[config.mk]
export PLATFORM = asap7
export DESIGN_NAME = line_clear_ctrl_flat
export DESIGN_NICKNAME = d
export VERILOG_FILES = /design/src/rtl/line_clear_ctrl_pkg.sv /design/src/rtl/line_clear_ctrl_if.sv /design/src/rtl/line_clear_ctrl_row_full_check.sv /design/src/rtl/line_clear_ctrl.sv /design/src/flat_wrapper.sv
export SDC_FILE = /design/constraint.sdc
export NUM_CORES = 1
export LEC_CHECK = 0
export BUFFER_PORTS_ARGS = -buffer_cell BUFx2_ASAP7_75t_R
export CAP_MARGIN = 20
export CORE_UTILIZATION = 45
export CORNER = TC
export DETAILED_ROUTE_END_ITERATION = 12
export PLACE_DENSITY = 0.79
export SLEW_MARGIN = 20
export SYNTH_ARGS = -nofsm -noshare
export SYNTH_HDL_FRONTEND = slang
export SYNTH_HIERARCHICAL = 1
export SYNTH_MINIMUM_KEEP_SIZE = 0
export SYNTH_SLANG_ARGS = --single-unit
[constraint.sdc]
# times in ps, capacitances in fF
create_clock -name clk -period 640 [get_ports clk]
set_input_delay 128 -clock clk [delete_from_list [all_inputs] [get_ports clk]]
set_output_delay 128 -clock clk [all_outputs]
set_load 1 [all_outputs]
[src/rtl/line_clear_ctrl_pkg.sv]
`default_nettype none
// ============================================================================
// Module      : line_clear_ctrl_pkg
// Description : Shared playfield definitions. These are the tile encoding,
//               the row-wide tile vector and the row index type. The
//               line-clear sequencer and its row checker use them.
// Revision    : 1.0 - initial release
// ============================================================================
package line_clear_ctrl_pkg;

    localparam int PLAYFIELD_ROWS = 20;
    localparam int PLAYFIELD_COLS = 10;
    localparam int ROW_IDX_WIDTH  = $clog2(PLAYFIELD_ROWS);

    typedef enum logic [3:0] {
        BLANK   = 4'd0,
        I       = 4'd1,
        O       = 4'd2,
        T       = 4'd3,
        S       = 4'd4,
        Z       = 4'd5,
        J       = 4'd6,
        L       = 4'd7,
        GHOST   = 4'd8,
        GARBAGE = 4'd9
    } tile_type_t;

    typedef logic [ROW_IDX_WIDTH-1:0]        row_idx_t;
    typedef tile_type_t [PLAYFIELD_COLS-1:0] tile_row_t;

    // Row with every tile BLANK. It is used for fill writes and for idle bus values.
    function automatic tile_row_t blank_row();
        tile_row_t r;
        for (int i = 0; i < PLAYFIELD_COLS; i++) begin
            r[i] = BLANK;
        end
        return r;
    endfunction

endpackage : line_clear_ctrl_pkg
`default_nettype wire

[src/rtl/line_clear_ctrl_if.sv]
`default_nettype none
// ============================================================================
// Module      : line_clear_ctrl_if
// Description : Bundles the lock-event handshake and the playfield RAM ports
//               of the line-clear sequencer.
//               slave  : the sequencer side. It takes start and rd_data and
//                        drives everything else.
//               master : the game-logic and RAM side.
// Revision    : 1.0 - initial release
// ============================================================================
interface line_clear_ctrl_if;
    import line_clear_ctrl_pkg::*;

    logic      start;
    logic      busy;
    logic      done;
    logic [4:0] lines_cleared;
    row_idx_t  rd_row;
    tile_row_t rd_data;
    logic      wr_en;
    row_idx_t  wr_row;
    tile_row_t wr_data;

    modport slave (
        input  start, rd_data,
        output busy, done, lines_cleared, rd_row, wr_en, wr_row, wr_data
    );

    modport master (
        output start, rd_data,
        input  busy, done, lines_cleared, rd_row, wr_en, wr_row, wr_data
    );
endinterface : line_clear_ctrl_if
`default_nettype wire

[src/rtl/line_clear_ctrl_row_full_check.sv]
`default_nettype none
// ============================================================================
// Module      : row_full_check
// Description : Combinational full-row detector. A row is full when no tile
//               is BLANK or GHOST.
// Ports       : row  - tile row under test
//               full - high when every column is occupied
// Revision    : 1.0 - initial release
// ============================================================================
module row_full_check
    import line_clear_ctrl_pkg::*;
#(
    parameter int COLS = PLAYFIELD_COLS
) (
    input  tile_row_t row,
    output logic      full
);
    always_comb begin
        full = 1'b1;
        for (int i = 0; i < COLS; i++) begin
            // A ghost is only a drop preview. It does not count as a placed tile.
            if (row[i] == BLANK || row[i] == GHOST) begin
                full = 1'b0;
            end
        end
    end
endmodule : row_full_check
`default_nettype wire

[src/rtl/line_clear_ctrl.sv]
`default_nettype none
// ============================================================================
// Module      : line_clear_ctrl
// Description : Line-clear sequencer. It scans the playfield from the bottom
//               row to the top, drops full rows and compacts the remaining
//               rows downward. It then blank-fills the vacated top rows.
// Ports       : clk, rst - clock and asynchronous active-high reset
//               lc       - start/busy/done/lines_cleared handshake plus the
//                          playfield RAM read port (1-cycle latency) and
//                          write port
// Revision    : 1.0 - initial release
// ============================================================================
module line_clear_ctrl
    import line_clear_ctrl_pkg::*;
#(
    parameter int ROWS = PLAYFIELD_ROWS,
    parameter int COLS = PLAYFIELD_COLS
) (
    input  wire               clk,
    input  wire               rst,
    line_clear_ctrl_if.slave  lc
);
    typedef enum logic [2:0] {
        S_IDLE  = 3'd0,
        S_READ  = 3'd1,
        S_CHECK = 3'd2,
        S_FILL  = 3'd3,
        S_DONE  = 3'd4
    } lc_state_t;

    lc_state_t  state_q, state_d;
    row_idx_t   src_q, src_d;     // next row to read
    row_idx_t   dst_q, dst_d;     // next row to write; dst >= src always
    logic [4:0] count_q, count_d;
    logic       w_full;

    row_full_check #(.COLS(COLS)) u_row_full_check (
        .row  (lc.rd_data),
        .full (w_full)
    );

    always_ff @(posedge clk or posedge rst) begin
        if (rst) begin
            state_q <= S_IDLE;
            src_q   <= '0;
            dst_q   <= '0;
            count_q <= '0;
        end else begin
            state_q <= state_d;
            src_q   <= src_d;
            dst_q   <= dst_d;
            count_q <= count_d;
        end
    end

    always_comb begin
        state_d    = state_q;
        src_d      = src_q;
        dst_d      = dst_q;
        count_d    = count_q;
        lc.wr_en   = 1'b0;
        lc.wr_row  = '0;
        lc.wr_data = blank_row();

        unique case (state_q)
            S_IDLE: begin
                if (lc.start) begin
                    state_d = S_READ;
                    src_d   = row_idx_t'(ROWS - 1);
                    dst_d   = row_idx_t'(ROWS - 1);
                    count_d = '0;
                end
            end
            S_READ: begin
                state_d = S_CHECK;
            end
            S_CHECK: begin
                if (w_full) begin
                    count_d = count_q + 5'd1;
                end else begin
                    // A row that is already in place needs no rewrite.
                    if (src_q != dst_q) begin
                        lc.wr_en   = 1'b1;
                        lc.wr_row  = dst_q;
                        lc.wr_data = lc.rd_data;
                    end
                    dst_d = dst_q - row_idx_t'(1);
                end
                if (src_q == '0) begin
                    // After the last row, dst is still valid exactly when some rows were cleared.
                    state_d = (count_d != '0) ? S_FILL : S_DONE;
                end else begin
                    src_d   = src_q - row_idx_t'(1);
                    state_d = S_READ;
                end
            end
            S_FILL: begin
                lc.wr_en  = 1'b1;
                lc.wr_row = dst_q;
                dst_d     = dst_q - row_idx_t'(1);
                if (dst_q == '0) begin
                    state_d = S_DONE;
                end
            end
            S_DONE: begin
                state_d = S_IDLE;
            end
            default: begin
                state_d = S_IDLE;
            end
        endcase
    end

    // The read address holds src through READ and CHECK, so the RAM output lines up in CHECK.
    assign lc.rd_row        = src_q;
    assign lc.busy          = (state_q != S_IDLE);
    assign lc.done          = (state_q == S_DONE);
    assign lc.lines_cleared = count_q;

endmodule : line_clear_ctrl
`default_nettype wire

[src/flat_wrapper.sv]
// flat-port wrapper written by rule: the top's interface ports become plain ports
module line_clear_ctrl_flat import line_clear_ctrl_pkg::*;
#(
    parameter int ROWS = PLAYFIELD_ROWS,
    parameter int COLS = PLAYFIELD_COLS
)
  (clk, rst, lc_start, lc_rd_data, lc_busy, lc_done, lc_lines_cleared, lc_rd_row, lc_wr_en, lc_wr_row, lc_wr_data);
  line_clear_ctrl_if lc_i ();
  input  wire clk;
  input  wire rst;
  input wire logic [$bits(lc_i.start)-1:0] lc_start;
  input wire logic [$bits(lc_i.rd_data)-1:0] lc_rd_data;
  output wire logic [$bits(lc_i.busy)-1:0] lc_busy;
  output wire logic [$bits(lc_i.done)-1:0] lc_done;
  output wire logic [$bits(lc_i.lines_cleared)-1:0] lc_lines_cleared;
  output wire logic [$bits(lc_i.rd_row)-1:0] lc_rd_row;
  output wire logic [$bits(lc_i.wr_en)-1:0] lc_wr_en;
  output wire logic [$bits(lc_i.wr_row)-1:0] lc_wr_row;
  output wire logic [$bits(lc_i.wr_data)-1:0] lc_wr_data;
  assign lc_i.start = lc_start;
  assign lc_i.rd_data = lc_rd_data;
  assign lc_busy = lc_i.busy;
  assign lc_done = lc_i.done;
  assign lc_lines_cleared = lc_i.lines_cleared;
  assign lc_rd_row = lc_i.rd_row;
  assign lc_wr_en = lc_i.wr_en;
  assign lc_wr_row = lc_i.wr_row;
  assign lc_wr_data = lc_i.wr_data;
  line_clear_ctrl #(.ROWS(ROWS), .COLS(COLS)) u_core (.clk(clk), .rst(rst), .lc(lc_i));
endmodule
[asap7_excerpts/config.mk]
# Some lines of asap7/config.mk
# The design's config.mk overrides what is set with ?=.
export DONT_USE_CELLS          = *x1p*_ASAP7* *xp*_ASAP7*
export DONT_USE_CELLS          += SDF* ICG*
export MIN_ROUTING_LAYER       ?= M2
export MIN_CLK_ROUTING_LAYER   ?= M4
export MAX_ROUTING_LAYER       ?= M7
[asap7_excerpts/tech.lef]
# Some lines of asap7/lef/asap7_tech_1x_201209.lef
LAYER M2
  TYPE ROUTING ;
  DIRECTION HORIZONTAL ;
  WIDTH 0.018 ;
  PITCH 0.045 0.036 ;
END M2
LAYER M3
  TYPE ROUTING ;
  DIRECTION VERTICAL ;
  PITCH 0.036 ;
  WIDTH 0.018 ;
END M3
LAYER M4
  TYPE ROUTING ;
  DIRECTION HORIZONTAL ;
  PITCH 0.048 ;
  WIDTH 0.024 ;
END M4
LAYER M5
  TYPE ROUTING ;
  DIRECTION VERTICAL ;
  PITCH 0.048 ;
  WIDTH 0.024 ;
END M5
LAYER M6
  TYPE ROUTING ;
  DIRECTION HORIZONTAL ;
  PITCH 0.064 ;
  WIDTH 0.032 ;
END M6
LAYER M7
  TYPE ROUTING ;
  DIRECTION VERTICAL ;
  PITCH 0.064 ;
  WIDTH 0.032 ;
  TYPE ROUTING ;
  DIRECTION VERTICAL ;
END M7
# Some lines of asap7/lef/asap7sc7p5t_28_R_1x_220121a.lef
SITE asap7sc7p5t
  CLASS CORE ;
  SIZE 0.054 BY 0.270 ;
END asap7sc7p5t
[asap7_excerpts/setRC.tcl]
# Some lines of asap7/setRC.tcl
# Resistance in kohm and capacitance in fF, per um of wire. Final timing uses extracted values instead.
set_layer_rc -layer M2 -resistance 4.62311E-02 -capacitance 1.84542E-01
set_layer_rc -layer M3 -resistance 3.63251E-02 -capacitance 1.53955E-01
set_layer_rc -layer M4 -resistance 2.03083E-02 -capacitance 1.89434E-01
set_layer_rc -layer M5 -resistance 1.93005E-02 -capacitance 1.71593E-01
set_layer_rc -layer M6 -resistance 1.18619E-02 -capacitance 1.76146E-01
set_layer_rc -layer M7 -resistance 1.25311E-02 -capacitance 1.47030E-01
set_wire_rc -signal -resistance 3.23151E-02 -capacitance 1.73323E-01
set_wire_rc -clock -resistance 5.13971E-02 -capacitance 1.44549E-01
[asap7_excerpts/cells.lib]
/* An excerpt, not the whole library; the values are those that the flow read. Cells: for some kinds
   of gate, the type with the most instances after synthesis of run 1. Some cells of the worst setup
   path after synthesis of run 1 are included. Some of that path's arcs have their delay table, with
   only the index points near the path's slews and loads. Where several tables fit an arc's edges,
   the slowest sets its delay; tables that set no delay on this path are left out. All files have
   the units and conditions of the first. Other cells, attributes and tables are omitted. */
/* asap7/lib/NLDM/asap7sc7p5t_INVBUF_RVT_TT_nldm_220122.lib.gz */
library (asap7sc7p5t_INVBUF_RVT_TT_nldm_211120) {
  delay_model : table_lookup;
  capacitive_load_unit (1,ff);
  leakage_power_unit : "1pW";
  time_unit : "1ps";
  voltage_unit : "1V";
  nom_temperature : 25;
  nom_voltage : 0.7;
  operating_conditions (PVT_0P7V_25C) {
    process : 1;
    temperature : 25;
    voltage : 0.7;
  }
  lu_table_template (delay_template_7x7_x1) {
    variable_1 : input_net_transition;
    variable_2 : total_output_net_capacitance;
  }
  cell (BUFx6f_ASAP7_75t_R) {
    area : 0.1458;
    pin (Y) {
      direction : output;
      function : "A";
      timing () {
        related_pin : "A";
        timing_sense : positive_unate;
        timing_type : combinational;
        cell_rise (delay_template_7x7_x1) {
          index_1 ("20, 40, 80");
          index_2 ("5.76, 11.52, 23.04");
          values ( \
            "22.1322, 26.3731, 34.3126", \
            "27.1907, 31.4782, 39.4574", \
            "34.1041, 38.4662, 46.4557" \
          );
        }
      }
    }
    pin (A) {
      direction : input;
      capacitance : 1.20287;
    }
  }
  cell (INVx1_ASAP7_75t_R) {
    area : 0.04374;
    leakage_power () {
      value : 51.1588;
    }
    pin (Y) {
      direction : output;
      function : "!A";
      timing () {
        related_pin : "A";
        timing_sense : negative_unate;
        timing_type : combinational;
        cell_rise (delay_template_7x7_x1) {
          index_1 ("10, 20");
          index_2 ("1.44, 2.88");
          values ( \
            "11.6159, 17.3129", \
            "15.2686, 21.1646" \
          );
        }
      }
    }
    pin (A) {
      direction : input;
      capacitance : 0.619928;
    }
  }
}
/* asap7/lib/NLDM/asap7sc7p5t_OA_RVT_TT_nldm_211120.lib.gz */
library (asap7sc7p5t_OA_RVT_TT_nldm_211120) {
  lu_table_template (delay_template_7x7_x1) {
    variable_1 : input_net_transition;
    variable_2 : total_output_net_capacitance;
  }
  cell (OA21x2_ASAP7_75t_R) {
    area : 0.10206;
    leakage_power () {
      value : 177.822;
    }
    pin (Y) {
      direction : output;
      function : "(A1 * B) + (A2 * B)";
    }
    pin (A1) {
      direction : input;
      capacitance : 0.554684;
    }
    pin (A2) {
      direction : input;
      capacitance : 0.584891;
    }
    pin (B) {
      direction : input;
      capacitance : 0.572654;
    }
  }
  cell (OA31x2_ASAP7_75t_R) {
    area : 0.2187;
    pin (Y) {
      direction : output;
      function : "(A1 * B1) + (A2 * B1) + (A3 * B1)";
      timing () {
        related_pin : "B1";
        timing_sense : positive_unate;
        timing_type : combinational;
        when : "(A1 * !A2 * !A3)";
        cell_rise (delay_template_7x7_x1) {
          index_1 ("10, 20, 40");
          index_2 ("5.76, 11.52");
          values ( \
            "40.0541, 52.1558", \
            "42.4149, 54.5222", \
            "47.0183, 59.1363" \
          );
        }
      }
    }
    pin (A1) {
      direction : input;
      capacitance : 0.881756;
    }
    pin (A2) {
      direction : input;
      capacitance : 0.886317;
    }
    pin (A3) {
      direction : input;
      capacitance : 1.06364;
    }
    pin (B1) {
      direction : input;
      capacitance : 0.5018;
    }
  }
}
/* asap7/lib/NLDM/asap7sc7p5t_SEQ_RVT_TT_nldm_220123.lib */
library (asap7sc7p5t_SEQ_RVT_TT_nldm_220123) {
  cell (DFFASRHQNx1_ASAP7_75t_R) {
    area : 0.37908;
    leakage_power () {
      value : 288.555;
    }
    pin (QN) {
      direction : output;
      function : "IQN";
    }
    pin (CLK) {
      direction : input;
      capacitance : 0.462899;
    }
    pin (D) {
      direction : input;
      capacitance : 0.561679;
    }
    pin (RESETN) {
      direction : input;
      capacitance : 0.73979;
    }
    pin (SETN) {
      direction : input;
      capacitance : 1.07945;
    }
    ff (IQN,IQNN) {
      clear : "!SETN";
      clocked_on : "CLK";
      next_state : "!D";
      preset : "!RESETN";
    }
  }
}
/* asap7/lib/NLDM/asap7sc7p5t_SIMPLE_RVT_TT_nldm_211120.lib.gz */
library (asap7sc7p5t_SIMPLE_RVT_TT_nldm_211120) {
  lu_table_template (delay_template_7x7_x1) {
    variable_1 : input_net_transition;
    variable_2 : total_output_net_capacitance;
  }
  cell (AND2x4_ASAP7_75t_R) {
    area : 0.1458;
    leakage_power () {
      value : 299.573;
    }
    pin (Y) {
      direction : output;
      function : "(A * B)";
      timing () {
        related_pin : "B";
        timing_sense : positive_unate;
        timing_type : combinational;
        cell_rise (delay_template_7x7_x1) {
          index_1 ("10, 20");
          index_2 ("2.88, 5.76");
          values ( \
            "20.1789, 23.7591", \
            "23.3771, 26.9482" \
          );
        }
      }
    }
    pin (A) {
      direction : input;
      capacitance : 1.02282;
    }
    pin (B) {
      direction : input;
      capacitance : 0.986417;
    }
  }
}
---- Use of the excerpt's cells after synthesis of run 1 ----
cells by type
  library cell      count  total area (um^2)
  AND2x4            41     5.978
  INVx1             21     0.919
  DFFASRHQNx1       18     6.823
  OA21x2            13     1.327
  BUFx6f            5      0.729
  OA31x2            1      0.219
  other types (25)  88     9.185
  all cells         187    25.180

---- Slew, load and delay along the worst setup path after synthesis of run 1 ----
OpenSTA, ideal clock, no wires.
start of the path
  kind .................................... input to output
  input arrival ........................... 128.0 ps
arc by arc
  library cell  pins   edge in and out  slew at the input (ps)  load (fF)  arc delay (ps)  arrival at the output (ps)
  OA33x2        A1->Y  fall->fall       0.0                     0.54       37.1            165.1
  AND3x1        C->Y   fall->fall       13.7                    0.57       17.8            182.9
  AND3x2        C->Y   fall->fall       7.4                     4.16       23.8            206.7
  INVx1         A->Y   fall->rise       17.8                    1.70       15.5            222.2
  AND3x1        A->Y   rise->rise       19.3                    1.09       27.8            250.0
  OA31x2        B1->Y  rise->rise       15.9                    8.25       46.7            296.7
  BUFx6f        A->Y   rise->rise       42.2                    9.85       30.6            327.3
  AND2x4        B->Y   rise->rise       19.5                    1.00       20.9            348.2
at the end point
  arrival time ............................ 348.2 ps
  required time ........................... 512.0 ps
  path slack .............................. 163.8 ps

==> results of run 1 <==
[critical path: stages]
cell	delay, ps
BUFx2	18
OA33x2	41
AND3x1	19
AND3x2	25
INVx1	18
AND3x1	31
OA31x2	53
BUFx10	48
AND2x4	26
BUFx2	18
[flip-flops by register name, indices dropped and copies added (netlist names)]
signal	cells
u_core/dst_q	5
u_core/lc.lines_cleared	5
u_core/lc.rd_row	5
u_core/state_q	3
[cell usage after synthesis, types with 4 or more instances]
cell / number
AND3x1: 12
DFFASRHQNx1: 18
INVx1: 21
OA21x2: 13
NAND2x1: 9
AND2x4: 41
OAI21x1: 9
OA33x2: 5
AO21x1: 11
AOI21x1: 5
BUFx6f: 5
AND2x2: 5
AND4x1: 4
[final timing paths]
check,to,startpoint,depth (start not counted),slack (ps)
min reg2reg,u_core/lc.lines_cleared[4]$_DFFE_PP0P_,u_core/lc.lines_cleared[4]$_DFFE_PP0P_,1,63
min in group asynchronous,u_core/lc.lines_cleared[1]$_DFFE_PP0P_,rst,2,114
max in group asynchronous,u_core/dst_q[3]$_DFFE_PP0P_,rst,2,497
max reg2reg,u_core/state_q[1]$_DFFE_PP0P_,u_core/state_q[1]$_DFFE_PP0P_,4,367
max,lc_wr_data[1],lc_rd_data[4],10,80
min,u_core/lc.lines_cleared[4]$_DFFE_PP0P_,u_core/lc.lines_cleared[4]$_DFFE_PP0P_,1,63
[where the power goes]
group / leakage [uW] / switching [uW] / internal (uW)
Sequential: 0.00301 / 20.4 / 43.6
Clock: 0.000443 / 10.4 / 10.1
Combinational: 0.0312 / 83.8 / 95.7
[area by class of cell]
class	instances	area, um2	share of cell area (%)
tie cells	18	0.787	2.29
well taps	54	1.57	4.59
clock buffers	4	0.394	1.15
flip-flops and latches	18	6.82	19.9
multi-input cells	138	16.3	47.6
repair buffers	101	7.49	21.8
inverters	21	0.919	2.68
[cells by family after synthesis]
kind of cell	count (synthesis)	share of synthesized area (%)
AOI/OAI and AO/OA	53	24.0
xor gates and xnor gates	3	1.91
buffers and inverters	30	7.87
DFF	18	27.1
other	1	0.174
and+or+nand+nor	82	39.0
[through the flow]
step	power [uW]	hold WS, ps	instances	util, %
6_report	264	62.7	354	63.2
3_5_place_dp	245	64.4	350	62.5
3_3_place_gp	244	63.3	350	62.5
4_1_cts	265	63.2	354	63.2
2_1_floorplan	206	60.5	204	-
5_1_grt	275	66.1	354	63.2
[metal layers]
metal  share of wire [%]  up-vias  wire, um
M1                     -      855         -
M2                    38     1152       243
M3                    42      157       269
M4                    18       15       114
M5                   1.7        0        11
M6                     0        0         0
M7                     0        -         0
==> summary.md, run 1 <==
| Metric | Value |
|---|---|
| Syn Inst Count | `187` |
| Final Routed Wirelength | `between 600 and 700 um` |
| Largest net degree at the start of global routing | `36` |
| Antenna viol nets, final | `0` |
| Tmin final | `560 ps` |
| Critical path class | `input pin to primary output` |
| Postcts setup bufs | `0` |
| Post-route setup TNS | `0 ps` |
| LEAKAGE | `between 0.03 and 0.04 uW` |
| Fin nets | `344` |
| TritonCTS Buffers | `3` |
| Share of the synthesized area in the top cell type | `between 20 and 30%` |
| Commonest non-fill, non-tap cell in the layout | `BUFx2` |
| Sequential fraction of the synthesis area | `27.1%` |
| Syn. warnings | `34` |
| Top cells by area, synth | `DFFASRHQNx1, AND2x4, OA21x2` |
| Maximum clock rate | `1780 MHz` |
| Grt M3 use | `between 15 and 20%` |
| Synthesized area | `between 20 and 30 um2` |
| Die W | `9.48 um` |
| Finish-stage setup viols | `0` |
| GRT overflow | `0` |
| Filler cells | `299` |
| Count of cell types in the netlist | `31` |
| Max Root-Sink Buffers | `2` |
| Placer Congestion | `0.548` |
| Slew @ Worst Pin | `152 ps` |
| Part of the cycle the worst path needs | `87.6%` |
| Synth-to-Final Area Change | `36.3%` |
| Worst VDD drop | `approximately 1.8 mV` |
| Placed cell areas | `33.9 um2` |
| First-pass GRT wire length | `between 900 and 1000 um` |
| Post-CTS sizing | `0` |
| M2 usage | `19.3%` |
| Via count | `2179` |
| Worst EP required | `512 ps` |
| Worst hold path class | `flip-flop to flip-flop` |
| Most frequent cells in the layout | `BUFx2, AND2x4, INVx1, DFFASRHQNx1, TIEHIx1` |
| Final WS setup | `79.6 ps` |
| Post-route cell area | `34.3 um2` |
| Worst-Skew Late Latency | `46 ps` |
| Worst setup SP type | `input pin` |
| Clk slew on worst S/H paths | `32 ps` |
| CTS tree | `done` |
| Max Slew Vio Count | `0` |
| Post-Place Worst Slack | `82.6 ps` |
| Die area | `89.9 um2` |
| FP Rows | `27` |
| Initial DRC Count | `42` |
| Drt first pass iters | `3` |
| Htree depth | `1` |
| Clock Skew | `around 4.1 ps` |
| GRT busiest layer | `M2` |
| Top FF cell, synth | `DFFASRHQNx1` |
| Status | `completed` |
| RSZ-0062 raised after global routing | `no` |
| Initial core utilization | `46.4%` |
| HPWL after detailed placement | `538 um` |
| P per Cell Area | `slightly below 8000 mW/mm2` |
| Die height | `approximately 9.5 um` |
| Clock sink count | `18` |
| Vias in the first global route | `~2000` |
| CP Capture Type | `primary output` |
| # Max-Cap Violations | `0` |
| Residual DRC | `0` |
| Io pins | `101` |
| # hold bufs at CTS | `0` |
| Arrival time worst endpoint | `approximately 430 ps` |
| Crit path max fanout | `35` |
| Core box area | `54.3 um2` |
| #FFs+latches synth | `18` |
| Ys async rst share | `100%` |
| Fraction of final layout cells with drive strength greater than 1 | `58.7%` |
| Final Hold Viols | `0` |
| Avg Cell Area, Syn | `0.135 um2` |
| Routed wire per std cell | `1.80 um` |
| Max-slew headroom | `52.4%` |
| Yosys top cell by area | `DFFASRHQNx1` |
| Routing usage on M4 | `4.36%` |
| Vias per std cell | `6.16` |
| Antenna diode instance count | `0` |
| Port Buffers | `100` |
| CTS root buffer | `BUFx2` |
| GR Util All Layers | `under 10%` |
Note: power is estimated with default switching activity, not from simulation.
==> inputs of run 2 (changes only) <==
- GPL_TIMING_DRIVEN: unset -> 0
==> run 2 against run 1 <==
Largest cell class unchanged; highest routed layer unchanged; die area is the same; sequential share of layout area down 0.39 points; sequential cell count did not move; critical path type unchanged; critical endpoint is now lc_wr_data[11].
==> summary.md, run 2 (synthesized netlist as in run 1, its figures left out) <==
| Metric | Value |
|---|---|
| First-pass GRT wire length | `982 um (-0.51%)` |
| # hold bufs at CTS | `0 (unchanged)` |
| Placed cell areas | `34.8 um2 (+2.5%)` |
| Vias in the first global route | `2020 (-0.79%)` |
| Worst setup SP type | `input pin` |
| Part of the cycle the worst path needs | `83.5% (-4.1 points)` |
| # Max-Cap Violations | `0 (unchanged)` |
| LEAKAGE | `0.0360 uW (+3.8%)` |
| Max-slew headroom | `50.0% (-2.4 points)` |
| GRT overflow | `0 (unchanged)` |
| Initial core utilization | `46.4% (unchanged)` |
| Die W | `9.48 um (unchanged)` |
| TritonCTS Buffers | `3 (unchanged)` |
| Largest net degree at the start of global routing | `19 (-47%)` |
| Max Slew Vio Count | `0 (unchanged)` |
| CP Capture Type | `primary output` |
| Tmin final | `534 ps (-26.0 ps)` |
| Slew @ Worst Pin | `160 ps (+7.53 ps)` |
| Post-Place Worst Slack | `107 ps (+24.3 ps)` |
| Htree depth | `1 (unchanged)` |
| Worst-Skew Late Latency | `45 ps (about the same)` |
| Core box area | `54.3 um2 (unchanged)` |
| Most frequent cells in the layout | `BUFx2, AND2x4, INVx1, DFFASRHQNx1, TIEHIx1` |
| Post-route setup TNS | `0 ps (unchanged)` |
| Clock sink count | `18 (unchanged)` |
| Routed wire per std cell | `1.80 um (about the same)` |
| Final Hold Viols | `0 (unchanged)` |
| CTS tree | `done` |
| Post-CTS sizing | `0 (unchanged)` |
| Post-route cell area | `35.0 um2 (+2.0%)` |
| Commonest non-fill, non-tap cell in the layout | `BUFx2` |
| Clk slew on worst S/H paths | `31 ps (about the same)` |
| Placer Congestion | `0.557 (+1.7%)` |
| Final Routed Wirelength | `651 um (+2.0%)` |
| Worst VDD drop | `1.48 mV (-16%)` |
| Worst EP required | `512 ps (about the same)` |
| Final Power | `270 uW (+2.4%)` |
| Clock Skew | `3.34 ps (-0.743 ps)` |
| Io pins | `101 (unchanged)` |
| FP Rows | `27 (unchanged)` |
| Synth-to-Final Area Change | `39.0%` |
| P per Cell Area | `7720 mW/mm2 (+0.40%)` |
| Finish-stage setup viols | `0 (unchanged)` |
| Port Buffers | `100 (unchanged)` |
| Max Root-Sink Buffers | `2 (unchanged)` |
| Vias per std cell | `6.29 (+2.1%)` |
| Arrival time worst endpoint | `406 ps (-26 ps)` |
| Die height | `9.48 um (unchanged)` |
| GR Util All Layers | `8.49% (-0.032 points)` |
| CTS root buffer | `BUFx2` |
| Drt first pass iters | `4 (+1)` |
| Postcts setup bufs | `0 (unchanged)` |
| Die area | `89.9 um2 (unchanged)` |
| Maximum clock rate | `1870 MHz (+4.9%)` |
| HPWL after detailed placement | `546 um (+1.5%)` |
| Fraction of final layout cells with drive strength greater than 1 | `59.6% (+0.94 points)` |
| Worst hold path class | `flip-flop to flip-flop` |
| RSZ-0062 raised after global routing | `no` |
| Via count | `2269 (+4.1%)` |
| Fin nets | `352 (+2.3%)` |
| Status | `completed` |
| Final WS setup | `106 ps (+26.0 ps)` |
| Antenna diode instance count | `0 (unchanged)` |
| Antenna viol nets, final | `0 (unchanged)` |
| Initial DRC Count | `45 (+7.1%)` |
| Critical path class | `input pin to primary output` |
| Crit path max fanout | `10 (-71%)` |
| Residual DRC | `0 (unchanged)` |
[run 2: path summary, 6_finish.rpt]
kind	startpoint	end	slack [ps]	cells past startpoint
setup / recovery	lc_rd_data[4]	lc_wr_data[11]	106	10
hold / removal	u_core/lc.lines_cleared[4]$_DFFE_PP0P_	u_core/lc.lines_cleared[4]$_DFFE_PP0P_	63	1
setup reg to reg	u_core/state_q[1]$_DFFE_PP0P_	u_core/state_q[1]$_DFFE_PP0P_	391	6
hold reg to reg	u_core/lc.lines_cleared[4]$_DFFE_PP0P_	u_core/lc.lines_cleared[4]$_DFFE_PP0P_	63	1
max in group asynchronous	rst	u_core/state_q[0]$_DFFE_PP0P_	493	2
min in group asynchronous	rst	u_core/lc.lines_cleared[0]$_DFFE_PP0P_	115	2
[run 2: through the flow]
step,hold WS [ps],instances,util (%)
3_3_place_gp,64.5,358,64.0
2_1_floorplan,60.5,204,-
5_1_grt,63.5,361,64.4
6_report,62.8,361,64.4
3_5_place_dp,63.4,358,64.0
4_1_cts,62.1,361,64.4
[run 2: layout make-up]
type | instances | area (um2)
plain buffers | 9 | 1.06
clock buffers | 3 | 0.219
fillers | 334 | 19.3
inverters | 21 | 0.919
multi-input cells | 138 | 16.3
flip-flops and latches | 18 | 6.82
well taps | 54 | 1.57
tie cells | 18 | 0.787
repair buffers | 100 | 7.29
[run 2: where the power goes]
part	internal (uW)	switching [uW]	total [uW]
logic	105	93.2	198
clock network	4.91	10.3	15.2
registers	43.6	13.4	57.0
[run 2: routing by layer]
layer | routed length [um] | global-route usage [%] | up-vias
M3 | 277 | 15.7 | 169
M1 | - | - | 870
M5 | 10 | 1.68 | 0
M4 | 108 | 3.31 | 15
M7 | 0 | 0 | -
M2 | 255 | 20.8 | 1215
M6 | 0 | 0 | 0
[run 2: critical path, cell delays in order]
cell	delay, ps
BUFx2	17
OA33x2	40
AND3x1	18
AND3x2	25
INVx1	19
AND3x1	32
OA31x2	50
BUFx6f	32
AND2x4	21
BUFx2	18
==> inputs of run 3 (changes only) <==
- CORE_UTILIZATION: 45 -> 43
- clock period: 640 -> 440 ps (I/O delays scaled with it)
==> run 3 against run 2 <==
Count of clock-buffer cells in the layout is the same; critical path depth is the same; non-clock buffer count grew 8; worst hold slack gained 0.76 ps; cell count grew 3.0%; setup slack lost 100 ps; first-iteration DRC count grew 71%; combinational power grew 59%; critical endpoint is now lc_wr_data[36]; highest routed layer unchanged.
==> summary.md, run 3 (synthesized netlist as in run 1, its figures left out) <==
| Metric | Value |
|---|---|
| Slew @ Worst Pin | `158 ps (-2.46 ps)` |
| Io pins | `101 (unchanged)` |
| WL M3 | `301 um (+8.7%)` |
| Part of the cycle the worst path needs | `between 90% and 100%` |
| Worst path cell trace | `BUFx2 > OA33x2 > AND3x1 > AND3x4 > INVx3 > AND3x4 > OA31x2 > BUFx6f > AND2x4 > BUFx2` |
| # Max-Cap Violations | `0 (unchanged)` |
| Final Power | `418 uW (+55%)` |
| Initial DRC Count | `77 (+71%)` |
| Clock Skew | `4.07 ps (+0.732 ps)` |
| GR Util All Layers | `8.81% (+0.32 points)` |
| Htree depth | `1 (unchanged)` |
| Port Buffers | `100 (unchanged)` |
| Placer Congestion | `0.569 (+2.2%)` |
| Final Routed Wirelength | `695 um (+6.8%)` |
| RSZ-0062 raised after global routing | `no` |
| Status | `completed` |
| FP Rows | `28 (+3.7%)` |
| # hold bufs at CTS | `0 (unchanged)` |
| Worst setup SP type | `input pin` |
| CTS root buffer | `BUFx2` |
| CTS tree | `done` |
| Critical path class | `input pin to primary output` |
| Finish-stage setup viols | `0 (unchanged)` |
| CP Capture Type | `primary output` |
| Clock sink count | `18 (unchanged)` |
| Vias per std cell | `6.27 (-0.31%)` |
| Cells after DPL | `360 (+0.56%)` |
| Die W | `9.65 um (+1.8%)` |
| Cell family with most CP delay | `simple AND/OR/NAND/NOR gates` |
| Die height | `9.65 um (+1.8%)` |
| Max-slew headroom | `50.8% (+0.77 points)` |
| Worst VDD drop | `2.58 mV (+74%)` |
| Commonest non-fill, non-tap cell in the layout | `BUFx2` |
| P per Cell Area | `11400 mW/mm2 (+48%)` |
| Top sig layer | `M5` |
| Fin cells | `372 (+3.0%)` |
| Largest net degree at the start of global routing | `19 (unchanged)` |
| Arrival time worst endpoint | `347 ps (-59 ps)` |
| Die area | `93.2 um2 (+3.7%)` |
| Tmin final | `435 ps` |
| Maximum clock rate | `2300 MHz` |
| Antenna diode instance count | `0 (unchanged)` |
| Vias in the first global route | `2129 (+5.4%)` |
| TritonCTS Buffers | `3 (unchanged)` |
| Residual DRC | `0 (unchanged)` |
| Core box area | `57.6 um2 (+6.0%)` |
| Worst-Skew Late Latency | `45 ps (about the same)` |
| LEAKAGE | `0.0386 uW (+7.5%)` |
| CP max stage delay | `49 ps (about the same)` |
| HPWL after detailed placement | `545 um (-0.33%)` |
| Max Root-Sink Buffers | `2 (unchanged)` |
| Fraction of final layout cells with drive strength greater than 1 | `61.4% (+1.8 points)` |
| Most frequent cells in the layout | `BUFx2, AND2x4, INVx1, DFFASRHQNx1, TIEHIx1` |
| Max Slew Vio Count | `0 (unchanged)` |
| GRT overflow | `0 (unchanged)` |
| Via count | `2331 (+2.7%)` |
| First-pass GRT wire length | `1030 um (+4.5%)` |
| Drt first pass iters | `4 (unchanged)` |
| Worst EP required | `352 ps (-160 ps)` |
| Worst path bufs/invs | `4 (unchanged)` |
| Slowest-stage cell, CP | `OA31x2` |
| Fin nets | `361 (+2.6%)` |
| Worst hold path class | `flip-flop to flip-flop` |
| Final Hold Viols | `0 (unchanged)` |
| M2 wire length | `254 um (-0.39%)` |
| Clk slew on worst S/H paths | `30 ps (about the same)` |
| Antenna viol nets, final | `0 (unchanged)` |
| Synth-to-Final Area Change | `45.2%` |
| Routed wire per std cell | `1.87 um (+3.6%)` |
| Routed wl M4 | `119 um (+10%)` |
| Crit path max fanout | `7 (-3)` |
| Initial core utilization | `43.7% (-2.6 points)` |
==> run 3: cell count changes in the layout (fill, tap and decap cells not counted), moves of 2 or more <==
cell | before | now
BUFx2 | 104 | 102
AND3x4 | 0 | 2
BUFx6f | 5 | 10
BUFx3 | 3 | 8
==> run 3: cell type report <==
type / instances / area (um2)
Inverter: 21 / 0.948
Timing Repair Buffer: 108 / 8.31
Tie cell: 18 / 0.787
Fill cell: 312 / 21.0
Multi-Input combinational cell: 139 / 16.8
Clock buffer: 3 / 0.219
Buffer: 9 / 1.06
Sequential cell: 18 / 6.82
Tap cell: 56 / 1.63
==> run 3: path summary, 6_finish.rpt <==
| check | slack, ps | cells past startpoint | start | end |
|---|---|---|---|---|
| max | 5 | 10 | lc_rd_data[36] | lc_wr_data[36] |
| min | 64 | 1 | u_core/lc.lines_cleared[4]$_DFFE_PP0P_ | u_core/lc.lines_cleared[4]$_DFFE_PP0P_ |
| max reg2reg | 191 | 6 | u_core/state_q[1]$_DFFE_PP0P_ | u_core/dst_q[3]$_DFFE_PP0P_ |
| min reg2reg | 64 | 1 | u_core/lc.lines_cleared[4]$_DFFE_PP0P_ | u_core/lc.lines_cleared[4]$_DFFE_PP0P_ |
| max in group asynchronous | 334 | 2 | rst | u_core/state_q[1]$_DFFE_PP0P_ |
| min in group asynchronous | 76 | 2 | rst | u_core/lc.rd_row[3]$_DFFE_PP0P_ |
==> run 3: stage by stage <==
stage / setup TNS, ps / hold slack (ps) / cell area (um2) / utilization [%] / worst slack, ps
floorplan: 0 / 60.5 / 25.9 / - / 43.8
global placement: -498 / 63.0 / 34.8 / 60.5 / -13.5
detailed placement: -598 / 64.3 / 34.8 / 60.5 / -16.0
CTS: 0 / 62.7 / 36.3 / 63.1 / 3.48
global route: 0 / 65.8 / 36.6 / 63.5 / 0.0278
finish: 0 / 63.5 / 36.6 / 63.5 / 4.99
==> run 3: where the power goes <==
part	internal (uW)	switching [uW]	leakage (uW)
combinational	169	145	0.0354
clock	7.14	14.5	0.000205
sequential	63.4	19.3	0.00301
total	240	178	0.0386
==> run 3: per-layer routing <==
layer / GRT usage [%] / up-vias
M1: - / 891
M2: 19.7 / 1240
M3: 17.3 / 178
M4: 3.63 / 22
M5: 2.27 / 0
M6: 0 / 0
M7: 0 / -
==> run 3: repair_timing <==
action	CTS	global route
resized for setup	18	2
endpoints found under the hold margin	0	0
setup endpoints to repair	40	34
pin swaps	1	3
setup buffers	2	2
cloned	5	0
